**src/rtl/dac7611_rx_if.sv**
```systemverilog
// Pin and result bundle for the DAC7611 serial receiver.
// master drives the DAC7611 pins, slave is the receiver.
interface dac7611_rx_if #(
    parameter int WIDTH = 12
);
    logic             DAC_CLK;
    logic             CS;
    logic             SDI;
    logic             LD;
    logic             CLR;
    logic [WIDTH-1:0] rx_word;
    logic             rx_valid;
    logic [WIDTH-1:0] dac_value;
    logic             load_pulse;
    logic             clr_pulse;
    logic             err_short;
    logic             err_long;
    logic             busy;

    modport master (
        output DAC_CLK, CS, SDI, LD, CLR,
        input  rx_word, rx_valid, dac_value, load_pulse, clr_pulse,
               err_short, err_long, busy
    );

    modport slave (
        input  DAC_CLK, CS, SDI, LD, CLR,
        output rx_word, rx_valid, dac_value, load_pulse, clr_pulse,
               err_short, err_long, busy
    );
endinterface

```
**src/rtl/dac7611_rx.sv**
```systemverilog
// Oversampling receiver that rebuilds the DAC7611 input and DAC registers.
// Define DAC7611_RX_SYNC_EN for a 2-stage pin synchronizer (default 1 stage).
//
// state | meaning
// IDLE  | CS high, waiting for a frame to start
// SHIFT | CS low, shifting SDI on each DAC_CLK rising edge
module dac7611_rx #(
    parameter int WIDTH = 12
) (
    input  logic         clk,
    input  logic         reset,
    dac7611_rx_if.slave  bus
);
`ifdef DAC7611_RX_SYNC_EN
    localparam int N = 2;
`else
    localparam int N = 1;
`endif
    // pin vector order {DAC_CLK, CS, SDI, LD, CLR}; idle levels avoid edges out of reset
    localparam logic [4:0] PIN_IDLE = 5'b01011;
    localparam logic [4:0] CNT_W    = 5'(WIDTH);
    localparam logic [4:0] CNT_MAX  = 5'd31;

    typedef enum logic {IDLE, SHIFT} state_t;

    logic [4:0]       sync_q [N];
    logic [4:0]       prev_q;
    logic [4:0]       pins;
    logic [4:0]       s;
    logic             s_dac_clk, s_cs, s_sdi, s_ld, s_clr;
    logic             dclk_rise, cs_fall, cs_rise, ld_fall, clr_fall;

    state_t           state;
    logic [WIDTH-1:0] sr;
    logic [4:0]       cnt;
    logic [WIDTH-1:0] rx_word_q;
    logic [WIDTH-1:0] dac_value_q;
    logic             rx_valid_q, load_pulse_q, clr_pulse_q;
    logic             err_short_q, err_long_q, busy_q;

    assign pins = {bus.DAC_CLK, bus.CS, bus.SDI, bus.LD, bus.CLR};
    assign s    = sync_q[N-1];

    assign s_dac_clk = s[4];
    assign s_cs      = s[3];
    assign s_sdi     = s[2];
    assign s_ld      = s[1];
    assign s_clr     = s[0];

    assign dclk_rise = s_dac_clk & ~prev_q[4];
    assign cs_fall   = ~s_cs & prev_q[3];
    assign cs_rise   = s_cs & ~prev_q[3];
    assign ld_fall   = ~s_ld & prev_q[1];
    assign clr_fall  = ~s_clr & prev_q[0];

    always_ff @(posedge clk or posedge reset) begin
        if (reset) begin
            for (int i = 0; i < N; i++) sync_q[i] <= PIN_IDLE;
            prev_q <= PIN_IDLE;
        end else begin
            sync_q[0] <= pins;
            for (int i = 1; i < N; i++) sync_q[i] <= sync_q[i-1];
            prev_q <= s;
        end
    end

    always_ff @(posedge clk or posedge reset) begin
        if (reset) begin
            state        <= IDLE;
            sr           <= '0;
            cnt          <= '0;
            rx_word_q    <= '0;
            dac_value_q  <= '0;
            rx_valid_q   <= 1'b0;
            load_pulse_q <= 1'b0;
            clr_pulse_q  <= 1'b0;
            err_short_q  <= 1'b0;
            err_long_q   <= 1'b0;
            busy_q       <= 1'b0;
        end else begin
            rx_valid_q   <= 1'b0;
            err_short_q  <= 1'b0;
            err_long_q   <= 1'b0;
            load_pulse_q <= ld_fall;
            clr_pulse_q  <= clr_fall;

            case (state)
                IDLE: begin
                    if (cs_fall) begin
                        cnt    <= '0;
                        sr     <= '0;
                        state  <= SHIFT;
                        busy_q <= 1'b1;
                    end
                end
                SHIFT: begin
                    // a clock edge seen together with CS rising is dropped
                    if (cs_rise) begin
                        state  <= IDLE;
                        busy_q <= 1'b0;
                        if (cnt >= CNT_W) begin
                            rx_word_q  <= sr;
                            rx_valid_q <= 1'b1;
                            err_long_q <= (cnt != CNT_W);
                        end else begin
                            err_short_q <= 1'b1;
                        end
                    end else if (dclk_rise && !s_cs) begin
                        sr <= {sr[WIDTH-2:0], s_sdi};
                        if (cnt != CNT_MAX) cnt <= cnt + 5'd1;
                    end
                end
                default: begin
                    state  <= IDLE;
                    busy_q <= 1'b0;
                end
            endcase

            // CLR wins over LD and over a completing frame
            if (!s_clr) begin
                rx_word_q   <= '0;
                dac_value_q <= '0;
            end else if (!s_ld) begin
                dac_value_q <= rx_word_q;
            end
        end
    end

    assign bus.rx_word    = rx_word_q;
    assign bus.rx_valid   = rx_valid_q;
    assign bus.dac_value  = dac_value_q;
    assign bus.load_pulse = load_pulse_q;
    assign bus.clr_pulse  = clr_pulse_q;
    assign bus.err_short  = err_short_q;
    assign bus.err_long   = err_long_q;
    assign bus.busy       = busy_q;
endmodule
```
**src/flat_wrapper.sv**
```systemverilog
// flat-port wrapper written by rule: the top's interface ports become plain ports
module dac7611_rx_flat 
#(
    parameter int WIDTH = 12
)
  (clk, reset, bus_DAC_CLK, bus_CS, bus_SDI, bus_LD, bus_CLR, bus_rx_word, bus_rx_valid, bus_dac_value, bus_load_pulse, bus_clr_pulse, bus_err_short, bus_err_long, bus_busy);
  dac7611_rx_if #(.WIDTH(WIDTH)) bus_i ();
  input  logic clk;
  input  logic reset;
  input wire logic [$bits(bus_i.DAC_CLK)-1:0] bus_DAC_CLK;
  input wire logic [$bits(bus_i.CS)-1:0] bus_CS;
  input wire logic [$bits(bus_i.SDI)-1:0] bus_SDI;
  input wire logic [$bits(bus_i.LD)-1:0] bus_LD;
  input wire logic [$bits(bus_i.CLR)-1:0] bus_CLR;
  output wire logic [$bits(bus_i.rx_word)-1:0] bus_rx_word;
  output wire logic [$bits(bus_i.rx_valid)-1:0] bus_rx_valid;
  output wire logic [$bits(bus_i.dac_value)-1:0] bus_dac_value;
  output wire logic [$bits(bus_i.load_pulse)-1:0] bus_load_pulse;
  output wire logic [$bits(bus_i.clr_pulse)-1:0] bus_clr_pulse;
  output wire logic [$bits(bus_i.err_short)-1:0] bus_err_short;
  output wire logic [$bits(bus_i.err_long)-1:0] bus_err_long;
  output wire logic [$bits(bus_i.busy)-1:0] bus_busy;
  assign bus_i.DAC_CLK = bus_DAC_CLK;
  assign bus_i.CS = bus_CS;
  assign bus_i.SDI = bus_SDI;
  assign bus_i.LD = bus_LD;
  assign bus_i.CLR = bus_CLR;
  assign bus_rx_word = bus_i.rx_word;
  assign bus_rx_valid = bus_i.rx_valid;
  assign bus_dac_value = bus_i.dac_value;
  assign bus_load_pulse = bus_i.load_pulse;
  assign bus_clr_pulse = bus_i.clr_pulse;
  assign bus_err_short = bus_i.err_short;
  assign bus_err_long = bus_i.err_long;
  assign bus_busy = bus_i.busy;
  dac7611_rx #(.WIDTH(WIDTH)) u_core (.clk(clk), .reset(reset), .bus(bus_i));
endmodule
```
**config.mk**
```make
export PLATFORM = ihp-sg13g2
export DESIGN_NAME = dac7611_rx_flat
export DESIGN_NICKNAME = d
export VERILOG_FILES = /design/src/rtl/dac7611_rx_if.sv /design/src/rtl/dac7611_rx.sv /design/src/flat_wrapper.sv
export SDC_FILE = /design/constraint.sdc
export NUM_CORES = 1
export LEC_CHECK = 0
export ABC_AREA = 1
export BUFFER_PORTS_ARGS = -buffer_cell sg13g2_buf_2
export CELL_PAD_IN_SITES_DETAIL_PLACEMENT = 1
export CELL_PAD_IN_SITES_GLOBAL_PLACEMENT = 1
export CORE_MARGIN = 25
export CORE_UTILIZATION = 45
export CTS_CLUSTER_SIZE = 7
export DETAILED_ROUTE_END_ITERATION = 16
export MAX_ROUTING_LAYER = Metal4
export PLACE_DENSITY = 0.86
export SYNTH_ARGS = -nofsm -noshare
export SYNTH_HDL_FRONTEND = slang
export SYNTH_SLANG_ARGS = --single-unit
```
**constraint.sdc**
```tcl
create_clock -name clk -period 2.2 [get_ports clk]
set_clock_uncertainty 0.05 [all_clocks]
set_input_delay 0.44 -clock clk [delete_from_list [all_inputs] [get_ports clk]]
set_output_delay 0.44 -clock clk [all_outputs]
set_load 0.01 [all_outputs]
```
**ihp-sg13g2_excerpts/config.mk**
```make
# From ihp-sg13g2/config.mk (excerpt)
# The design's config.mk overrides what is set with ?=.
export DONT_USE_CELLS += \
sg13g2_lgcp_1 \
sg13g2_sighold \
sg13g2_slgcp_1 \
sg13g2_dfrbp_2
export CORE_MARGIN ?= 17.5
export PLACE_DENSITY ?= 0.65
export MIN_ROUTING_LAYER    ?= Metal2
export MAX_ROUTING_LAYER    ?= Metal5
```
**ihp-sg13g2_excerpts/tech.lef**
```lef
# From ihp-sg13g2/lef/sg13g2_tech.lef (excerpt)
LAYER Metal1
  TYPE ROUTING ;
  DIRECTION HORIZONTAL ;
  PITCH 0.42 ;
  WIDTH 0.16 ;
END Metal1
LAYER Metal2
  TYPE ROUTING ;
  DIRECTION VERTICAL ;
  PITCH 0.48 ;
  WIDTH 0.20 ;
END Metal2
LAYER Metal3
  TYPE ROUTING ;
  DIRECTION HORIZONTAL ;
  PITCH 0.42 ;
  WIDTH 0.20 ;
END Metal3
LAYER Metal4
  TYPE ROUTING ;
  DIRECTION VERTICAL ;
  PITCH 0.48 ;
  WIDTH 0.20 ;
END Metal4
LAYER Metal5
  TYPE ROUTING ;
  DIRECTION HORIZONTAL ;
  PITCH 0.42 ;
  WIDTH 0.20 ;
END Metal5
# From ihp-sg13g2/lef/sg13g2_stdcell.lef (excerpt)
SITE CoreSite
  CLASS CORE ;
  SIZE 0.48 BY 3.78 ;
END CoreSite
```
**ihp-sg13g2_excerpts/setRC.tcl**
```tcl
# From ihp-sg13g2/setRC.tcl (excerpt)
# kohm/um and pF/um, for estimates until the routed wires are extracted.
set_layer_rc -layer Metal2 -resistance 2.53519E-03 -capacitance 1.69121E-04
set_layer_rc -layer Metal3 -resistance 1.54329E-03 -capacitance 1.82832E-04
set_layer_rc -layer Metal4 -resistance 6.31424E-04 -capacitance 1.66454E-04
set_layer_rc -layer Metal5 -resistance 6.84051E-04 -capacitance 8.57431E-05
set_wire_rc -signal -resistance 2.07259E-03 -capacitance 1.73072E-04
set_wire_rc -clock -resistance 2.48603E-03 -capacitance 1.44812E-04
```
**ihp-sg13g2_excerpts/cells.lib**
```liberty
/* An excerpt, not the whole library; the values are those that the flow read. Cells: for some kinds
   of gate, the type with the most total area after synthesis of run 1. Some cells of the worst
   setup path after layout of run 1 are included. Some of that path's arcs have their delay table,
   in full. Everything else is left out. */
/* ihp-sg13g2/lib/sg13g2_stdcell_typ_1p20V_25C.lib */
library (sg13g2_stdcell_typ_1p20V_25C) {
  delay_model : table_lookup;
  capacitive_load_unit (1,pf);
  leakage_power_unit : "1pW";
  time_unit : "1ns";
  voltage_unit : "1V";
  input_threshold_pct_fall : 50;
  input_threshold_pct_rise : 50;
  nom_temperature : 25;
  nom_voltage : 1.2;
  output_threshold_pct_fall : 50;
  output_threshold_pct_rise : 50;
  slew_lower_threshold_pct_fall : 20;
  slew_lower_threshold_pct_rise : 20;
  slew_upper_threshold_pct_fall : 80;
  slew_upper_threshold_pct_rise : 80;
  operating_conditions (sg13g2_stdcell_typ_1p20V_25C) {
    process : 1;
    temperature : 25;
    voltage : 1.2;
  }
  lu_table_template (TIMING_DELAY_7x7ds1) {
    variable_1 : input_net_transition;
    variable_2 : total_output_net_capacitance;
  }
  cell (sg13g2_dfrbpq_1) {
    area : 48.9888;
    cell_leakage_power : 510.516;
    pin (Q) {
      direction : "output";
      function : "IQ";
    }
    pin (CLK) {
      direction : "input";
      capacitance : 0.00276968;
      rise_capacitance : 0.00296935;
      fall_capacitance : 0.00253673;
    }
    pin (D) {
      direction : "input";
      capacitance : 0.00141962;
      rise_capacitance : 0.00140953;
      fall_capacitance : 0.00142972;
    }
    pin (RESET_B) {
      direction : "input";
      capacitance : 0.00508666;
      rise_capacitance : 0.00509659;
      fall_capacitance : 0.00507838;
    }
    ff (IQ,IQN) {
      clear : "RESET_B'";
      clocked_on : "CLK";
      next_state : "D";
    }
  }
  cell (sg13g2_nand2_1) {
    area : 7.2576;
    cell_leakage_power : 81.2456;
    pin (Y) {
      direction : "output";
      function : "!(A*B)";
    }
    pin (A) {
      direction : "input";
      capacitance : 0.00288593;
      rise_capacitance : 0.00292764;
      fall_capacitance : 0.00284422;
    }
    pin (B) {
      direction : "input";
      capacitance : 0.00297812;
      rise_capacitance : 0.00309603;
      fall_capacitance : 0.0028602;
    }
  }
  cell (sg13g2_nand3_1) {
    area : 9.072;
    pin (Y) {
      direction : "output";
      function : "!(A*B*C)";
      timing () {
        related_pin : "C";
        timing_sense : negative_unate;
        timing_type : combinational;
        cell_fall (TIMING_DELAY_7x7ds1) {
          index_1 ("0.0186, 0.0966, 0.174, 0.3294, 0.6408, 1.263, 2.5074");
          index_2 ("0.001, 0.0234, 0.039, 0.0648, 0.108, 0.18, 0.3");
          values ( \
            "0.0571511, 0.192513, 0.285443, 0.439264, 0.696317, 1.12471, 1.839", \
            "0.0828929, 0.223763, 0.317191, 0.471129, 0.728545, 1.15743, 1.87152", \
            "0.099889, 0.250183, 0.344842, 0.499122, 0.756678, 1.18554, 1.8998", \
            "0.123249, 0.295429, 0.395541, 0.55316, 0.811579, 1.24064, 1.95658", \
            "0.153729, 0.37037, 0.482429, 0.65214, 0.919915, 1.35218, 2.06685", \
            "0.191117, 0.4857, 0.621321, 0.817591, 1.11162, 1.56554, 2.29138", \
            "0.248953, 0.650458, 0.832689, 1.07665, 1.42319, 1.93123, 2.70611" \
          );
        }
      }
    }
    pin (A) {
      direction : "input";
      capacitance : 0.00287977;
      rise_capacitance : 0.00291574;
      fall_capacitance : 0.0028438;
    }
    pin (B) {
      direction : "input";
      capacitance : 0.00300949;
      rise_capacitance : 0.00311491;
      fall_capacitance : 0.00290407;
    }
    pin (C) {
      direction : "input";
      capacitance : 0.00297917;
      rise_capacitance : 0.00310025;
      fall_capacitance : 0.00285809;
    }
  }
  cell (sg13g2_nor2b_2) {
    area : 12.7008;
    pin (Y) {
      direction : "output";
      function : "!(A+!B_N)";
      timing () {
        related_pin : "B_N";
        timing_sense : positive_unate;
        timing_type : combinational;
        cell_fall (TIMING_DELAY_7x7ds1) {
          index_1 ("0.0186, 0.0966, 0.174, 0.3294, 0.6408, 1.263, 2.5074");
          index_2 ("0.001, 0.0468, 0.078, 0.1296, 0.216, 0.36, 0.6");
          values ( \
            "0.0700496, 0.129777, 0.165906, 0.225027, 0.323606, 0.48757, 0.760409", \
            "0.10684, 0.167617, 0.203814, 0.262942, 0.361491, 0.525297, 0.798196", \
            "0.131482, 0.193655, 0.229943, 0.288948, 0.387458, 0.551188, 0.823979", \
            "0.167015, 0.232196, 0.268586, 0.327501, 0.425947, 0.58955, 0.86224", \
            "0.215332, 0.287361, 0.323522, 0.382323, 0.480558, 0.643812, 0.916196", \
            "0.274089, 0.357559, 0.395418, 0.454866, 0.552959, 0.715062, 0.986886", \
            "0.34411, 0.448151, 0.490401, 0.55192, 0.649445, 0.813403, 1.08365" \
          );
        }
      }
    }
    pin (A) {
      direction : "input";
      capacitance : 0.00567165;
      rise_capacitance : 0.00582798;
      fall_capacitance : 0.00551533;
    }
    pin (B_N) {
      direction : "input";
      capacitance : 0.00268047;
      rise_capacitance : 0.00272502;
      fall_capacitance : 0.00263592;
    }
  }
  cell (sg13g2_o21ai_1) {
    area : 9.072;
    cell_leakage_power : 126.64;
    pin (Y) {
      direction : "output";
      function : "!((A1+A2)*B1)";
    }
    pin (A1) {
      direction : "input";
      capacitance : 0.00337155;
      rise_capacitance : 0.00346418;
      fall_capacitance : 0.00327892;
    }
    pin (A2) {
      direction : "input";
      capacitance : 0.0033406;
      rise_capacitance : 0.00352754;
      fall_capacitance : 0.00315366;
    }
    pin (B1) {
      direction : "input";
      capacitance : 0.00320963;
      rise_capacitance : 0.00329962;
      fall_capacitance : 0.00311964;
    }
  }
}
```
The excerpt's cells in the synthesized netlist of run 1
{ "synth_cell_usage": {"columns": ["lib_cell", "n", "area_um2"], "rows": [
  ["dfrbpq_1", 57, 2792.4],
  ["o21ai_1", 36, 326.6],
  ["nand2_1", 28, 203.2],
  ["nand3_1", 20, 181.4],
  ["nor2b_2", 1, 12.7],
  ["other types (15)", 75, 600.5],
  ["all cells", 217, 4116.8]
]} }

Cell delays on the worst setup path of the routed design of run 1
Extracted parasitics: loads include the wires, and delays are computed at the effective capacitance, not at the whole load.
{ "layout_path_start": {"path_kind": "register to register", "launch_clock_arrival_ns": 0.3263} }
{ "layout_arcs": {"columns": ["lib_cell", "pins", "edge_in_out", "input_wire_delay_ns", "input_slew_ns", "load_cap_pF", "cell_delay_ns", "t_out_ns"], "rows": [
  ["dfrbpq_1", "CLK to Q", "rise to rise", 0.0000, 0.0307, 0.0295, 0.2442, 0.5706],
  ["nand3_1", "C to Y", "rise to fall", 0.0002, 0.1252, 0.0304, 0.2751, 0.8459],
  ["nor2b_2", "B_N to Y", "fall to fall", 0.0002, 0.2659, 0.0360, 0.2011, 1.0472],
  ["buf_1", "A to X", "fall to fall", 0.0004, 0.1097, 0.0450, 0.1939, 1.2416],
  ["nand2_1", "A to Y", "fall to rise", 0.0002, 0.1441, 0.0051, 0.0684, 1.3102],
  ["o21ai_1", "B1 to Y", "rise to fall", 0.0000, 0.0529, 0.0025, 0.0467, 1.3570]
]} }
{ "layout_capture": {"arrival_time_ns": 1.3570, "required_time_ns": 2.3574, "path_slack_ns": 1.0004} }

==> reports/results.txt, run 1 <==
Once the clock tree was built, the resizer swapped 0 gates to a different size. Summing every instance area after synthesis gives 4117 µm². The die covers 21,210 µm². The headroom to the max-slew limit was 89.39%. The filler cells instantiated in the layout total 563. After detailed placement, the design holds a cell count of 262. The number of nets in the synthesized netlist is 224. The run gives 0 as the number of antenna violations at the first check in global routing. After synthesis, the mean cell area works out to 18.97 µm². Worst min-delay path endpoint: u_core.s[4]$_DFF_PP0_. Data on the critical path is required at its endpoint by 2.36 ns.

The combined buffer and inverter count along the critical path is 1. The worst setup path is launched from a flop. For the number of tap cells inserted, the log shows 0.

For this run the aggregate overflow at the end of global routing stands at 0. In this run the worst path has a maximum fanout of 7. Number of CTS-inserted buffers: 17. The routed length per placed instance was 26.39 µm.

The port buffer count is 36, and the final total power is 2.362 mW. At the worst endpoint, the arrival time is 1.36 ns. For this configuration, the core starts out at a cell density of 47.75%. The logs give 1016 µm² for the multi-input gate area in the final layout and 117 for the number of design-rule violations left by the first detailed-router iteration. The latest clock arrival within the worst-skew pair was 0.33 ns; the sequential cell area was 2792 µm². Once the clock tree was built, the setup fixing pass inserted 0 buffers. The first TritonRoute pass finished after 4 iterations.

Yosys instantiated no cell more often than sg13g2_dfrbpq_1. The number of cells on the worst reg-to-reg path is 5. Routability-driven placement finished with a final weighted congestion of 0.6427.

The netlist uses 20 different library cells. The tools report the total routing usage reported by global routing as 7.251%. The power per standard cell area is 482.0 nW/µm². The clock passes through at most 2 buffers. The tools report the number of instances in the synthesized netlist as 217.

The flow ran to the end, but the final reports show violations. Summing the sequential cell areas from Yosys gives 67.83% of the chip area. The run gives 0 as the hold violation total from the final report. The run gives 12,020 µm as the first-pass GRT wire length. The hold buffer count at CTS was 0; the area growth from synthesis to layout was 19.04%. Walking the worst path, the cells encountered are nand3_1 > nor2b_2 > buf_1 > nand2_1 > o21ai_1.

The smallest clock period supported by the final layout is computed as 1.200 ns. Setup repair after global routing left no endpoint under its margin. The logs give 0.1486 ns for the worst hold margin and 17 for the pin count of the biggest net entering global routing. The total placed instance area came out at 4471 µm². Counting flops and latches in the post-synthesis netlist gives 57. The startpoint identified for the worst register-to-register timing path is u_core.s[3]$_DFF_PP1_.

In this run the count of I/O pins placed on the die edge is 37. The number of cell rows came out at 24. Among cell families on the critical path, the largest total delay comes from simple AND/OR/NAND/NOR gates.

End of the worst register-to-register path: u_core.sr[11]$_DFFE_PP0P_. Endpoint type of the worst setup path: a flop. The post-DP HPWL is 5493 µm, and the achievable clock frequency is 833.6 MHz. The tools report the count of endpoints failing setup in the final report as 0. The count of warnings emitted by yosys is 1. In the finished design, the share of the clock period the worst path needs comes to 54.53%.

Of the post-synthesis cell area, the dominant cell type holds 67.83%. The count of nets left with antenna violations once routing finished came out at 0. For this run, the slowest stage of the critical path takes 0.28 ns. For this run, the post-layout net count is 288.

The worst hold path belongs to the class input pin to flop. Largest area contributor in the netlist: sg13g2_dfrbpq_1. The die is 145.7 µm tall.

For this design, the slowest cell found on the critical path is sg13g2_nand3_1. TritonCTS built the clock tree. The tools report the setup TNS as 0 ns. The run gives 4901 µm² as the post-layout instance area. The CTS clock-pin slew for the worst setup and hold paths came out at 0.03 ns. The logs give 7547 µm for the total wire length after detailed routing and 57 for the CTS sink count. The total count of max-transition violations in the final report is 0, and the core footprint is 8622 µm².

Across the run, the number of max-cap violations was 0. For this run, design rule violations remaining after detail routing come to 0. The final reports fail on fanout limit. The logs give 1 for the max-fanout violation count and 1,696 for the number of global-route vias before repair. Sorting the synthesized cells by area gives the leading types as sg13g2_dfrbpq_1, sg13g2_o21ai_1, sg13g2_nand2_1.

Among all flip-flop cells after synthesis, the most frequent one is sg13g2_dfrbpq_1. The repair_antennas step left the layout with diodes totalling 0. The instance count along the most critical hold path works out to 1. For the leakage power total, the log shows 230.8 nW.

The tools report the hold path startpoint as bus_DAC_CLK. The class of the most critical setup path was flop to flop. The H-tree was split into 4 levels. After synthesis, the most frequently instantiated cells are sg13g2_dfrbpq_1, sg13g2_inv_1, sg13g2_o21ai_1. The count of placed standard cells in the final layout, fillers left out was 286; the overall die width was 145.7 µm. The worst-case IR drop observed on VDD is 4.355 mV. Across all register-to-register paths, the minimum setup slack is 1.00 ns.

Clock tree synthesis selected as its root buffer the cell sg13g2_buf_4. For the pin with the worst max-slew slack, the measured transition is 0.2659 ns. The layout cell share with drive strength beyond 1 was 24.48%.

The routed layout has 1,592 vias. The number of vias per cell after detailed routing works out to 5.566.
[cell usage in the layout, fill, tap and decap left out, types with 2 or more instances in the layout]
master	count
sg13g2_nand3_1	20
sg13g2_buf_1	16
sg13g2_nand2_2	11
sg13g2_nor2b_1	2
sg13g2_dfrbpq_1	57
sg13g2_buf_8	16
sg13g2_a21oi_1	5
sg13g2_inv_1	44
sg13g2_buf_2	36
sg13g2_nand2_1	28
sg13g2_nor2_1	5
sg13g2_nor2_2	2
sg13g2_o21ai_1	36
[layout make-up]
type                            instances  area share (%)
Multi-Input combinational cell        114           20.73
Inverter                               39           4.480
Clock inverter                          7          0.7775
Sequential cell                        57           56.98
Timing Repair Buffer                   52           9.034
Clock buffer                           17           7.997
[metal layers]
layer	up-vias	part of all wire, %	wire (µm)	GRT usage (%)
Metal1	864	-	-	-
Metal2	720	61	4572	14.72
Metal3	8	39	2939	7.081
Metal4	0	0.48	36	0
Metal5	-	0	0	-
[through the flow]
stage	util [%]	setup WS, ns
after global placement	51.85	0.8997
after CTS	56.84	0.9834
after floorplan	-	0.5029
after detailed placement	51.85	0.8699
final	56.84	1.000
after global routing	56.84	0.8586
[worst max path at each step]
stage                                     start                       endpoint  slack (ns)  cells past startpoint
final                     u_core.s[3]$_DFF_PP1_      u_core.sr[11]$_DFFE_PP0P_        1.00                      5
after global routing      u_core.s[3]$_DFF_PP1_      u_core.sr[11]$_DFFE_PP0P_        0.86                      5
after CTS                 u_core.s[3]$_DFF_PP1_      u_core.sr[11]$_DFFE_PP0P_        0.98                      5
after detailed placement                  reset          u_core.s[0]$_DFF_PP1_        0.87                      4
after global placement                    reset  u_core.bus.err_long$_DFF_PP0_        0.90                      4
after floorplan                           reset    u_core.bus.busy$_DFFE_PP0P_        0.50                      1
[sequential cells by signal, summed over array words and instances, names as in the netlist]
signal                 count
u_core.prev_q              4
u_core.bus.dac_value      12
u_core.bus.busy            1
u_core.bus.err_long        1
u_core.bus.err_short       1
u_core.sr                 12
u_core.bus.clr_pulse       1
u_core.cnt                 5
u_core.bus.rx_word        12
u_core.s                   5
u_core.state               1
u_core.bus.load_pulse      1
u_core.bus.rx_valid        1
[cell families (layout without fill, tap and decap cells)]
| kind of cell | after synthesis | count (layout) | synth area share [%] |
|---|---|---|---|
| xor gates and xnor gates | 1 | 1 | 0.3526 |
| DFF | 57 | 57 | 67.83 |
| AOI/OAI and AO/OA | 42 | 42 | 9.298 |
| and+or+nand+nor | 71 | 71 | 15.03 |
| buffers and inverters | 46 | 115 | 7.492 |
[power breakdown]
part,switching (mW),internal [mW]
Clock,0.300,0.556
Combinational,0.0452,0.0222
Sequential,0.0114,1.43
Total,0.357,2.01
No activity file was read; power rests on OpenSTA's default activity.
==> inputs of run 2 (changes only) <==
Settings changed: CORE_UTILIZATION 45 to 41, PLACE_DENSITY 0.86 to 0.82.
Clock period 2.2 ns to 1.1 ns, I/O delays scaled along.
==> run 2 against run 1 <==
- the run still ends with fanout limit unresolved
- clock power increased by 99%
- non-clock buffer count grew 15
- clock-buffer cell count unchanged
- die area increased by 6.4%
- routed wire length down 3.0%
- total power grew 100%
- worst setup slack got worse by 0.94 ns
- sequential share of layout area fell by 2.1 points
- critical path depth up 2
- global-route usage is 0.41 points lower
- fmax grew 15%
- critical path type unchanged
==> reports/results.txt, run 2 (synthesis gave the netlist of run 1 again) <==
The number of tap cells inserted was 0 (unchanged); the port buffer count was 36 (unchanged). Max-fanout violation count: 1 (unchanged). The CTS sink count was 57 (unchanged).

CTS placed an instance of sg13g2_buf_4 at the clock tree root. The run gives 4 (unchanged) as the number of iterations in the first detailed-routing pass. The flow ran to the end, but the final reports show violations. The overall die width came out at 150.2 µm (+3.1%). The combined buffer and inverter count along the critical path is 2 (+1). The logs give 0 (unchanged) for the number of antenna cells inserted and 0 (unchanged) for the number of remaining DRC errors. The layout cell share with drive strength beyond 1 was 26.25% (+1.8 points).

Routed length per placed instance: 24.32 µm (-7.9%). The slew at the pin with the worst max-slew slack works out to 0.2339 ns (-0.03203 ns). For the worst ir drop on vdd, the log shows 9.350 mV (+110%). The effective utilization at floorplan was 42.16% (-5.6 points); the clock tree buffer depth was 2 (unchanged).

The number of global-route vias before repair is 1,817 (+7.1%), and the routability-driven placement congestion ratio is 0.6261 (-2.6%). In this run the worst hold path is classified as flop to flop. Core footprint: 9765 µm² (+13%). The logs give 0 (unchanged) for the total count of max-transition violations in the final report and 0 (unchanged) for the hold violation total from the final report. The portion of the clock cycle consumed by the worst path in the final layout works out to 94.61% (+40 points). In the layout the commonest cells are sg13g2_dfrbpq_1, sg13g2_inv_1, sg13g2_buf_2. The maximum level of the CTS H-tree was 4 (unchanged).

TritonCTS built the clock tree. Pin count of the biggest net entering global routing: 17 (unchanged). For the overall die area, the log shows 22,560 µm² (+6.4%).

The run gives 84 (-28%) as the number of design-rule violations left by the first detailed-router iteration. The power per standard cell area was 931.9 nW/µm² (+93%); the total number of vias was 1,648 (+3.5%). The worst hold margin is 0.1600 ns (+0.01141 ns).

The tools report the endpoint type of the worst setup path as a flop. Leakage power total: 290.2 nW (+26%). The logs give 1.25 ns (-1.11 ns) for the data required time at the worst endpoint and 6.844% (-0.41 points) for the total routing usage reported by global routing. For the final core utilization, the log shows 52.10% (-4.7 points). The number of CTS-inserted buffers is 17 (unchanged). The number of vias per cell after detailed routing came out at 5.475 (-1.6%). Grouping stages by cell kind, the critical path spends the most delay in simple AND/OR/NAND/NOR gates.

Walking the worst path, the cells encountered are nand2_1 > nor3_2 > buf_1 > nor2b_2 > buf_2 > nand2_1 > o21ai_1. Latest clock arrival within the worst-skew pair: 0.33 ns (about the same). The area growth from synthesis to layout is 23.58%. The slowest stage of the critical path is the sg13g2_dfrbpq_2 cell.

Post-DP HPWL: 5612 µm (+2.2%). The first-pass GRT wire length is 11,770 µm (-2.0%). The run gives 4.741 mW (+100%) as the final total power. The final reports fail on fanout limit. The achievable clock frequency is 960.8 MHz (+15%).

The critical path is of the flop to flop type. Final period demand of the worst path: 1.041 ns (-0.1589 ns). The run gives 0 (unchanged) as the number of antenna violations at the first check in global routing. The most numerous cell type found on the critical path is sg13g2_nand2_1. The total wire length after detailed routing was 7319 µm (-3.0%).

Leaving out fill and tap cells, the most frequent cell in the layout is sg13g2_dfrbpq_1. The vertical die dimension was 150.2 µm (+3.1%); the global-route congestion overflow total was 0 (unchanged). The number of max-cap violations was 0 (unchanged).

The tools report the top-level port count as 37 (unchanged). The headroom to the max-slew limit was 90.67% (+1.3 points); the layout net count was 303 (+5.2%). STA classifies the critical path startpoint as a flop. The worst stage delay on the critical path was 0.22 ns (-0.06 ns). The arrival time of data at the critical path endpoint is 1.19 ns (-0.17 ns), and the number of cell rows is 26 (+8.3%). The CTS clock-pin slew for the worst setup and hold paths is 0.03 ns (about the same), and the worst-path maximum fanout is 7 (unchanged). The count of nets left with antenna violations after detail routing was 0 (unchanged); the count of endpoints failing setup in the final report was 0 (unchanged).
## run 2: cell count changes in the layout (fill, tap and decap cells not counted), moves of 2 or more
cell                  before  now
sg13g2_buf_1              16   21
sg13g2_buf_2              36   39
sg13g2_buf_4               1    3
sg13g2_dlygate4sd3_1       0    5
## run 2: per-stage QoR
| step | setup WS [ns] | setup TNS [ns] | std cells | instance area, µm² |
|---|---|---|---|---|
| floorplan | 0.1309 | 0 | 217 | 4119 |
| global placement | 0.09099 | 0 | 268 | 4534 |
| detailed placement | 0.01943 | 0 | 268 | 4534 |
| CTS | 0.003019 | 0 | 299 | 5060 |
| global route | -0.02892 | -0.06383 | 301 | 5088 |
| finish | 0.05924 | 0 | 301 | 5088 |
## run 2: per-layer routing
layer / up-vias / wire length (µm) / GRT usage, %
Metal4: 0 / 19 / 0
Metal5: - / 0 / -
Metal1: 901 / - / -
Metal3: 6 / 3041 / 7.203
Metal2: 741 / 4259 / 13.22
## run 2: final timing paths
check | startpoint | depth (start not counted) | slack [ns] | end
worst max-delay path | u_core.s[3]$_DFF_PP1_ | 7 | 0.06 | u_core.sr[9]$_DFFE_PP0P_
max in group asynchronous | reset | 4 | 0.55 | u_core.sr[10]$_DFFE_PP0P_
worst max register to register | u_core.s[3]$_DFF_PP1_ | 7 | 0.06 | u_core.sr[9]$_DFFE_PP0P_
min in group asynchronous | reset | 3 | 0.19 | u_core.sr[1]$_DFFE_PP0P_
worst min register to register | u_core.s[4]$_DFF_PP0_ | 0 | 0.16 | u_core.prev_q[4]$_DFF_PP0_
worst min-delay path | u_core.s[4]$_DFF_PP0_ | 0 | 0.16 | u_core.prev_q[4]$_DFF_PP0_
## run 2: repair_timing
item	in CTS	in global routing
pin swaps	1	2
endpoints found under the hold margin	5	0
setup buffers	2	2
resized for setup	0	4
hold buffers	5	0
endpoints found under the setup margin	1	18
## run 2: where the power goes
group / switching, mW / internal [mW] / total, mW
logic: 0.0970 / 0.0609 / 0.158
registers: 0.0230 / 2.86 / 2.88
clock network: 0.593 / 1.11 / 1.70
total: 0.713 / 4.03 / 4.74
## run 2: worst reg2reg max path, stage by stage (launching register included)
cell	delay [ns]
sg13g2_dfrbpq_2	0.22
sg13g2_nand2_1	0.08
sg13g2_nor3_2	0.17
sg13g2_buf_1	0.12
sg13g2_nor2b_2	0.04
sg13g2_buf_2	0.12
sg13g2_nand2_1	0.07
sg13g2_o21ai_1	0.06
## run 2: final cells by class
cell class | count | area, µm²
fill | 655 | 4678
sequential | 57 | 2794
multi-input combinational | 114 | 1025
timing repair buffer | 67 | 616.9
clock buffer | 17 | 391.9
inverter | 39 | 221.4
clock inverter | 7 | 38.10
==> inputs of run 3 (changes only) <==
Settings changed: PLACE_DENSITY 0.82 to unset, PLACE_DENSITY_LB_ADDON set to 0.1.
==> run 3 against run 2 <==
- the run still ends with fanout limit unresolved
- total power rose by 0.71%
- via count shrank 0.79%
- design area up 1.2%
- combinational power up 5%
- worst hold slack worse by 0.059 ns
- core utilization rose by 0.61 points
- routed wire length decreased by 1.6%
- fmax rose by 5.0%
- highest routed layer unchanged
==> reports/results.txt, run 3 (synthesis gave the netlist of run 1 again) <==
The number of max-cap violations was 0 (unchanged); the amount of wire on Metal4 after detailed routing was 55 µm (+190%). The CTS clock-pin slew for the worst setup and hold paths was 0.03 ns (about the same). The run gives 45 (-46%) as the number of design-rule violations left by the first detailed-router iteration. The tools report the clock tree buffer depth as 2 (unchanged). The slew at the pin with the worst max-slew slack is 0.1879 ns (-0.04602 ns). The tools report the Metal2 layer wirelength in the final routing as 3652 µm (-14%).

The area growth from synthesis to layout is 25.03%, and the cell total after placement is 270 (+0.75%). Number of remaining DRC errors: 0 (unchanged). The logs give 0 (unchanged) for the global-route congestion overflow total and 0 (unchanged) for the total count of max-transition violations in the final report. The routability-driven placement congestion ratio is 0.6619 (+5.7%), and the achievable clock frequency is 1009 MHz (+5.0%).

The run gives 0 (unchanged) as the number of tap cells inserted. The effective utilization at floorplan was 42.16% (unchanged). The overall die width was 150.2 µm (unchanged); the port buffer count was 36 (unchanged). The number of CTS-inserted buffers came out at 17 (unchanged). The run gives 293.9 nW (+1.3%) as the leakage power total.

The run gives 0 (unchanged) as the count of nets left with antenna violations after detail routing. The worst-path maximum fanout was 7 (unchanged). The total number of vias is 1,635 (-0.79%).

The worst register-to-register path ends at u_core.bus.rx_word[6]$_DFFE_PP0P_. The checks that failed: fanout limit. The tools report the top-level port count as 37 (unchanged).

The kind of path behind the tightest hold check is input pin to async pin. The core footprint was 9765 µm² (unchanged); the number of vias per cell after detailed routing was 5.378 (-1.8%). In this run the clock root is driven by a sg13g2_buf_4. For the total routing usage reported by global routing, the log shows 6.775% (-0.069 points).

Critical-path cell with the highest stage delay: sg13g2_dfrbpq_1. The run gives 1 (unchanged) as the max-fanout violation count. The setup TNS is 0 ns (unchanged).

TritonCTS built the clock tree. For the flop-to-flop setup slack, the log shows 0.11 ns (+0.05 ns). The most common cell after layout, fill and taps aside is sg13g2_dfrbpq_1.

STA classifies the critical path endpoint as a flop. The final period demand of the worst path came out at 0.9908 ns (-0.04995 ns). The first-pass GRT wire length is 11,740 µm (-0.25%). In the layout the commonest cells are sg13g2_dfrbpq_1, sg13g2_inv_1, sg13g2_buf_2. The setup path with the least slack is of type flop to flop.

The logic depth of the worst register-to-register path works out to 6 (-1). The number of global-route vias before repair is 1,889 (+4.0%). The run gives 3 (-1) as the number of iterations in the first detailed-routing pass.

The arrival time of data at the critical path endpoint came out at 1.14 ns (-0.05 ns). The latest clock arrival within the worst-skew pair is 0.33 ns (about the same). The routed length on Metal3 was 3495 µm (+15%). The layout net count came out at 306 (+0.99%).

The run gives 17 (unchanged) as the pin count of the biggest net entering global routing. The critical path goes through a21oi_1 > nor2_2 > nor2_2 > buf_4 > nand2_1 > o21ai_1. Layout cell share with drive strength beyond 1: 27.30% (+1.1 points). The number of antenna violations at the first check in global routing was 0 (unchanged).

The flow ran to the end, but the final reports show violations. Worst ir drop on vdd: 10.48 mV (+12%). Worst stage delay on the critical path: 0.22 ns (about the same). The power per standard cell area is 927.6 nW/µm² (-0.46%), and the data required time at the worst endpoint is 1.25 ns (about the same). The headroom to the max-slew limit was 92.51% (+1.8 points). The portion of the clock cycle consumed by the worst path in the final layout is 90.07% (-4.5 points).

The logs give 0 (unchanged) for the number of antenna cells inserted and 4 (unchanged) for the maximum level of the CTS H-tree. In this run the worst setup path begins at u_core.cnt[2]$_DFFE_PP0P_. The post-DP HPWL is 5395 µm (-3.9%), and the count of endpoints failing setup in the final report is 0 (unchanged).

The overall die area is 22,560 µm² (unchanged), and the routed length per placed instance is 23.69 µm (-2.6%). Among the stages of the critical path, the cell type that occurs most often is sg13g2_nor2_2. The vertical die dimension came out at 150.2 µm (unchanged). In this run the critical register-to-register path is launched from u_core.cnt[2]$_DFFE_PP0P_.

The CTS sink count was 57 (unchanged). The number of cell rows was 26 (unchanged). The hold violation total from the final report was 0 (unchanged). Setup repair after global routing left no endpoint under its margin. The total wire length after detailed routing is 7203 µm (-1.6%), and the count of placed standard cells in the final layout, fillers left out is 304 (+1.0%). The worst setup path is launched from a flop.
run 3: stage by stage:
stage | worst slack, ns | hold WS (ns) | instance area [µm²] | utilization [%] | power (mW)
floorplan | 0.1309 | 0.1431 | 4119 | - | 2.994
finish | 0.1092 | 0.1013 | 5147 | 52.71 | 4.775
global placement | 0.1097 | 0.1537 | 4594 | 47.05 | 3.058
detailed placement | 0.08196 | 0.1488 | 4594 | 47.05 | 3.061
CTS | 0.06950 | 0.08596 | 5106 | 52.29 | 4.813
global route | 0.008001 | 0.07373 | 5147 | 52.71 | 4.958
run 3: worst max path at each step:
| stage | to | cells after the start |
|---|---|---|
| after CTS | u_core.sr[2]$_DFFE_PP0P_ | 5 |
| after detailed placement | u_core.sr[2]$_DFFE_PP0P_ | 5 |
| final | u_core.bus.rx_word[6]$_DFFE_PP0P_ | 6 |
| after global routing | u_core.cnt[3]$_DFFE_PP0P_ | 6 |
| after global placement | u_core.sr[2]$_DFFE_PP0P_ | 5 |
| after floorplan | u_core.bus.busy$_DFFE_PP0P_ | 1 |
run 3: repair_timing:
item,CTS,global route
hold endpoints to repair,5,0
hold buffers,5,0
setup endpoints to repair,0,10
setup buffers,0,5
resized for setup,0,2
run 3: power breakdown:
group | internal (mW) | total, mW | switching, mW
Clock | 1.11 | 1.73 | 0.618
Sequential | 2.86 | 2.88 | 0.0227
Combinational | 0.0703 | 0.166 | 0.0958
run 3: cell type report:
| type | count | area (µm²) |
|---|---|---|
| inverters | 39 | 221.4 |
| fillers | 631 | 4618 |
| clock buffers | 17 | 391.9 |
| multi-input cells | 114 | 1020 |
| flip-flops and latches | 57 | 2794 |
| clock inverters | 7 | 38.10 |
| repair buffers | 70 | 682.2 |
run 3: per-layer routing:
| metal | vias to the layer above | share of wire (%) | global-route usage, % |
|---|---|---|---|
| Metal5 | - | 0 | - |
| Metal4 | 0 | 0.76 | 0 |
| Metal3 | 5 | 49 | 8.555 |
| Metal2 | 724 | 51 | 11.22 |
| Metal1 | 906 | - | - |
run 3: worst max-delay path, delay by kind of cell (launching register included):
kind,cells,cell delay (ns)
AOI/OAI and AO/OA,2,0.17
buffers and inverters,1,0.14
DFF,1,0.22
and+or+nand+nor,3,0.28
